## config.mk

```make
export PLATFORM = asap7
export DESIGN_NAME = rgb_window_column_feeder
export DESIGN_NICKNAME = d
export VERILOG_FILES = /design/src/rtl/rgb_window_column_feeder.sv
export SDC_FILE = /design/constraint.sdc
export NUM_CORES = 2
export LEC_CHECK = 0
export ABC_AREA = 1
export BUFFER_PORTS_ARGS = -buffer_cell BUFx3_ASAP7_75t_R
export CORE_ASPECT_RATIO = 1.25
export CORE_MARGIN = 0.5
export CORE_UTILIZATION = 55
export CORNER = TC
export CTS_BUF_LIST = BUFx2_ASAP7_75t_R BUFx4_ASAP7_75t_R BUFx8_ASAP7_75t_R
export CTS_CLUSTER_DIAMETER = 8
export DETAILED_ROUTE_END_ITERATION = 7
export PLACE_DENSITY = 0.74
export SETUP_SLACK_MARGIN = 5.0
export SLEW_MARGIN = 20
export SYNTH_ARGS = -nofsm -noshare
export SYNTH_HDL_FRONTEND = slang
export SYNTH_SLANG_ARGS = --single-unit
```

## constraint.sdc

```tcl
# times in ps, capacitances in fF
create_clock -name clk -period 410 [get_ports clk]
set_clock_uncertainty 5 [all_clocks]
set_input_delay 82 -clock clk [delete_from_list [all_inputs] [get_ports clk]]
set_output_delay 82 -clock clk [all_outputs]
set_load 2 [all_outputs]
```

## src/rtl/rgb_window_column_feeder.sv

```systemverilog
// Turns a raster-order RGB pixel stream into per-channel 3x1 vertical columns
// {row y, row y-1, row y-2} using two line buffers per pixel position.
module rgb_window_column_feeder #(
  parameter int DATA_WIDTH = 8,
  parameter int IMG_WIDTH  = 64,
  parameter int IMG_HEIGHT = 64
) (
  input  logic                    clk,
  input  logic                    rst,
  input  logic                    pix_valid,
  input  logic                    pix_sof,
  input  logic [3*DATA_WIDTH-1:0] pix_rgb,
  output logic [3*DATA_WIDTH-1:0] input_col_r,
  output logic [3*DATA_WIDTH-1:0] input_col_g,
  output logic [3*DATA_WIDTH-1:0] input_col_b,
  output logic                    col_valid,
  output logic                    col_last,
  output logic                    frame_done,
  output logic                    dbg_stream
);

  localparam int DW = DATA_WIDTH;
  localparam int PW = 3 * DATA_WIDTH;
  localparam int XW = $clog2(IMG_WIDTH);
  localparam int YW = $clog2(IMG_HEIGHT);

  typedef enum logic {FILL = 1'b0, STREAM = 1'b1} state_e;

  state_e          state_q, state_d, state_eff;
  logic [XW-1:0]   x_cnt_q, x_cnt_d, x_cur;
  logic [YW-1:0]   y_cnt_q, y_cnt_d, y_cur;
  logic [PW-1:0]   buf0_q [IMG_WIDTH];
  logic [PW-1:0]   buf1_q [IMG_WIDTH];
  logic [PW-1:0]   row1, row2;
  logic            row_end, frame_end, emit;
  logic [PW-1:0]   col_r_d, col_g_d, col_b_d;
  logic            col_valid_d, col_last_d, frame_done_d;

  // A start-of-frame pixel overrides the counters and the state for its own cycle.
  always_comb begin
    x_cur     = pix_sof ? '0 : x_cnt_q;
    y_cur     = pix_sof ? '0 : y_cnt_q;
    state_eff = pix_sof ? FILL : state_q;
    row_end   = (x_cur == XW'(IMG_WIDTH - 1));
    frame_end = row_end && (y_cur == YW'(IMG_HEIGHT - 1));
    row1      = buf0_q[x_cur];
    row2      = buf1_q[x_cur];
  end

  always_comb begin
    x_cnt_d = x_cnt_q;
    y_cnt_d = y_cnt_q;
    if (pix_valid) begin
      x_cnt_d = row_end ? '0 : x_cur + XW'(1);
      if (row_end) y_cnt_d = frame_end ? '0 : y_cur + YW'(1);
      else         y_cnt_d = y_cur;
    end
  end

  // FSM: state register
  always_ff @(posedge clk) begin
    if (rst) state_q <= FILL;
    else     state_q <= state_d;
  end

  // FSM: next state
  always_comb begin
    state_d = state_q;
    if (pix_valid) begin
      case (state_eff)
        FILL:    state_d = (row_end && (y_cur == YW'(1))) ? STREAM : FILL;
        STREAM:  state_d = frame_end ? FILL : STREAM;
        default: state_d = FILL;
      endcase
    end
  end

  // FSM: outputs (registered one cycle later)
  always_comb begin
    emit         = pix_valid && (state_eff == STREAM);
    col_valid_d  = emit;
    col_last_d   = emit && row_end;
    frame_done_d = emit && frame_end;
    col_r_d      = input_col_r;
    col_g_d      = input_col_g;
    col_b_d      = input_col_b;
    if (emit) begin
      col_r_d = {pix_rgb[3*DW-1:2*DW], row1[3*DW-1:2*DW], row2[3*DW-1:2*DW]};
      col_g_d = {pix_rgb[2*DW-1:DW],   row1[2*DW-1:DW],   row2[2*DW-1:DW]};
      col_b_d = {pix_rgb[DW-1:0],      row1[DW-1:0],      row2[DW-1:0]};
    end
  end

  always_ff @(posedge clk) begin
    if (rst) begin
      x_cnt_q     <= '0;
      y_cnt_q     <= '0;
      input_col_r <= '0;
      input_col_g <= '0;
      input_col_b <= '0;
      col_valid   <= 1'b0;
      col_last    <= 1'b0;
      frame_done  <= 1'b0;
    end else begin
      x_cnt_q     <= x_cnt_d;
      y_cnt_q     <= y_cnt_d;
      input_col_r <= col_r_d;
      input_col_g <= col_g_d;
      input_col_b <= col_b_d;
      col_valid   <= col_valid_d;
      col_last    <= col_last_d;
      frame_done  <= frame_done_d;
    end
  end

  // Line buffers are not reset: FILL rewrites both rows before any read is emitted.
  always_ff @(posedge clk) begin
    if (pix_valid) begin
      buf1_q[x_cur] <= row1;
      buf0_q[x_cur] <= pix_rgb;
    end
  end

  assign dbg_stream = (state_q == STREAM);

endmodule

```

# Word-level counts from Yosys, hierarchy flattened
# Memories as Yosys holds them, arrays and structs flattened. A register that Yosys moved wholly into a read port is not among the register bits.
# Index checks and enable logic that the tools add are counted.
# classes
muxes	11
addsub	2
n_reduce_logical	5
bitwise	1
n_eq_ne	3
# ops
operator	n
$mux W6	5
$add A6 B1 Y6 const B	2
$eq A6 B6 Y1 const B	2
$eq A6 B1 Y1 const B	1
$logic_and A1 B1 Y1	5
$mux W1	5
$pmux W1 S2	1
$not A1 Y1	1
# word_totals
ramBits	3072
memories	2
reg_bits	88
# mem_list
memory	depth	width	rd	rd_clocked_by_memory_dff	wr	line	text
buf0_q	64	24	1	0	1	32	logic [PW-1:0] buf0_q [IMG_WIDTH];
buf1_q	64	24	1	1	1	33	logic [PW-1:0] buf1_q [IMG_WIDTH];

# Longest topological paths before layout
# logic_depth
word_depth	5
depth_mapped	16
depth_no_buf	11

# Least setup slack after synthesis
# No wires, ideal clock.
# synth_path
path_kind	input -> register
from	input pix_sof
to	memory buf1_q[24][23] in the netlist's numbering
setup_ps	21.1
t_arrival_ps	390.9
path_slack_ps	-7.0
n_path_buf	6
t_required_ps	383.9
stages	14
path_cell_list	BUFx6f NOR2x1 BUFx3 INVx2 BUFx3 BUFx2 OAI21x1 AOI21x1 OAI21x1 NAND2x1 NOR2x1 BUFx3 BUFx4f AOI21x1
# synth_via
elab_chain_len	2
# synth_rtl
element	line	text
from (decl)	11	input logic pix_sof,
$mux W6 *	41	x_cur = pix_sof ? '0 : x_cnt_q;
$mem_v2 Z64 W24	--	
to (decl)	33	
# Every way passes the cells marked *; elsewhere a longest branch is shown, timed or not.

# Worst setup path after layout
# layout_path
from	register x_cnt_q[0]
to	memory buf1_q[52][4] in the netlist's numbering
# layout_via
elab_chain_len	2
# layout_rtl
element	line	text
from (decl)	30	logic [XW-1:0] x_cnt_q, x_cnt_d, x_cur;
from (signal assigned)	105	x_cnt_q <= x_cnt_d;
$mux W6 *	41	
$mem_v2 Z64 W24	--	
# Marked as above.

==> impl_metrics.yaml <==
power_and_ir_drop:
  ir_drop_mv: 3.01
  p_sw_mw: 4.83
  finalPower_mw: 19.2
  p_seq_frac: 0.496
  p_sw_frac: 0.252
  clkPwrFrac: 0.382
  power.leakage_nw: 2680
  p_int_mw: 14.4
  powerDensity_nw_per_um2: 7710
  pwr-share-comb: 0.122
timing:
  hold_ws_ps: 28.9
  final.setup.tns_ps: -118548
  min_period_over_period: 1.24
  fin_ws_ps: -97.7
  maxSlewViolCount: 0
  slew_headroom: 0.350
  setup_viol: 2730
  rsz0062_at_grt: "yes"
  fmax_ghz: 1.97
  fin_crit_ps: 508
  hold_violations: 0
  worst_pin_slew_ps: 208
synthesis:
  synth_top_area_frac: 0.404
  async_flop_share: 0
  synth_area_per_cell_um2: 0.128
  synthDistinctLibCells: 35
  synth_area_leaders: "DFFHQNx1 40%, AOI21x1 12%, AO21x1 9.6%"
  synth_warnings: 2
  synth_top_flop_cell: "DFFHQNx1"
  netlist_top_cells_count: "3,160 x DFFHQNx1, 2,508 x AO21x1, 2,293 x AOI21x1, 2,143 x NOR2x1, 1,669 x AND2x2"
  yosysTopAreaCell: "DFFHQNx1"
  synth-seq-cells: 3160
  synth.most_common_cell: "DFFHQNx1"
  synth_nets: 17863
  seq_area_frac_synth: 0.404
  synth_area_um2: 2280
  syn_inst: 17835
cts:
  clkTransAtPathRegs_ps: 16
  clock-sinks: 3160
  cts_tree: "built"
  clockBufferDepth: 4
  cts_made_buffers: 355
  ctsRootBufferMaster: "BUFx8"
  clock_latency_ps: 141
  htree_levels: 5
worst_setup_path:
  critPathCaptureType: "flip-flop"
  cp.depth: 14
  worstPathMaxFanout: 38
  crit_type: "reg -> reg"
  cp_slowest_cell: "DFFHQNx3"
  critPathMaxStageDelay_ps: 70
  timing.rr.start: "x_cnt_q[0]"
  crit_required_ps: 524
  crit_chain: "BUFx6f > CKINVDCx8 > BUFx10 > AO21x1 > AOI21x1 > NAND2x1 > NOR2x1 > NOR2x2 > NOR2x2 > NOR2x2 > BUFx12f > BUFx12f > BUFx12f > AOI21x1"
  crit_family: "buffers and inverters"
  path_buf_inv: 6
  regToRegSetupSlack_ps: -98
  crit_arrival_ps: 622
  reg2reg_depth: 14
  crit_path_start_kind: "flip-flop"
  r2r-end: "buf1_q[52][4]"
route:
  drtPass1Iterations: 5
  drt-wirelength-per-cell_um: 3.17
  drc: 0
  drt_iter0_markers: 2798
  viasPerCell: 8.42
  vias: 163099
  detail_route.wirelength_um: 61400
  detail-route-antenna-nets: 0
outcome:
  violations: "setup timing"
  status: "finished with violations"
min_path:
  hold-path-endpoint: "buf0_q[31][12]"
  hold_class: "in -> reg"
  min_from: "pix_rgb[12]"
  holdPathStages: 3
global_route:
  grt_pass1_vias: 139983
  grt_pass1_wl_um: 87100
  grt_max_degree: 93
  grt_use_total: 0.166
  grt-ovfl-total: 0
cells_and_area:
  multiInputGateArea_um2: 1170
  fin_cells: 19363
  fin_util: 0.602
  diodes: 0
  fillers: 20893
  area_growth_pct: 9.15
  drive_gt1_frac: 0.238
  fin_area_um2: 2490
  regArea_um2: 921
  fin_nets: 18322
placement:
  dp_slack_ps: -154
  place_hpwl_um: 41800
  port_buffers: 103
  routabilityCongestion: 0.604
  dpl_cell_area_um2: 2360
  placed_cells: 18547
floorplanning:
  core_um2: 4130
  die-area_um2: 4270
  die_w_um: 58.6
  rows: 266
  io_pins: 104
  die_h_um: 73.0
  start_util: 0.552
job:
  maxCapViolCount: 0
## kinds of logic (layout without fill, tap and decap cells)
| logic type | after synthesis | after routing | share of synthesized area |
|---|---|---|---|
| compound gates | 6441 | 6441 | 0.302 |
| buf+inv | 2929 | 3657 | 0.0833 |
| flops | 3160 | 3160 | 0.404 |
| simple gates | 5305 | 5305 | 0.210 |
## flip-flops by register name, indices dropped and copies added (netlist names)
name	flops
buf0_q	1536
buf1_q	1536
input_col_b	24
input_col_g	24
input_col_r	24
x_cnt_q	6
y_cnt_q	6
col_last	1
col_valid	1
dbg_stream	1
frame_done	1
## worst min-delay path, cell delays in order
cell    delay (ps)
BUFx2           16
BUFx3           44
AO21x1          37
## per-layer routing
layer  track usage  up-vias  wire length [um]  share of wire
M1               -    59439                 -              -
M2           0.387    90840             20400           0.33
M3           0.355    11924             31100           0.51
M4          0.0344      886              8390           0.14
M5          0.0303        6              1590          0.026
M6               0        4                 1       0.000016
M7               0        -                14        0.00023
## placed cells by master, fill, tap and decap left out, types with 18 or more instances in the layout
cell type / count
AND2x2: 1662
AND3x1: 624
AO21x1: 2508
AO22x1: 90
AOI211x1: 81
AOI21x1: 2293
AOI221x1: 41
AOI22x1: 100
BUFx10: 53
BUFx12f: 96
BUFx2: 206
BUFx24: 19
BUFx3: 946
BUFx4f: 18
BUFx6f: 624
BUFx8: 448
DFFHQNx1: 3159
INVx1: 1175
INVx2: 27
NAND2x1: 612
NAND3x1: 149
NOR2x1: 2117
NOR2x2: 31
NOR3x1: 47
OA21x2: 219
OAI21x1: 1091
OR3x1: 36
## power by group through the flow
stage               clock network, mW  registers [mW]  logic [mW]
floorplan                           0            9.79        1.68
global placement                    0            9.80        2.12
detailed placement                  0            9.80        2.13
CTS                              7.30            9.52        2.18
global route                     7.61            9.51        2.40
finish                           7.34            9.51        2.34
## area by class of cell
type / instances / area share
inverter: 1197 / 0.0215
clock buffer: 593 / 0.0357
clock inverter: 33 / 0.000944
multi-input combinational: 11746 / 0.470
sequential: 3160 / 0.371
tap: 800 / 0.00938
timing repair buffer: 1834 / 0.0915
## worst max-delay path by stage
stage / start / end
after floorplan: pix_sof / buf1_q[24][0]
after global placement: pix_sof / buf1_q[38][4]
after detailed placement: pix_sof / buf1_q[32][4]
after CTS: x_cnt_q[1] / buf1_q[35][2]
after global routing: x_cnt_q[0] / buf1_q[35][4]
final: x_cnt_q[0] / buf1_q[52][4]
## timing repair
item                                    4_1_cts  5_1_grt
endpoints found under the setup margin     2953     3065
gates cloned                                  4       24
endpoints found under the hold margin       539        0
hold buffers                                 60        0
pin swaps                                    21       61
setup buffers                                 7       96
resized for setup                            86      211
Note: power is estimated with default switching activity, not from simulation.
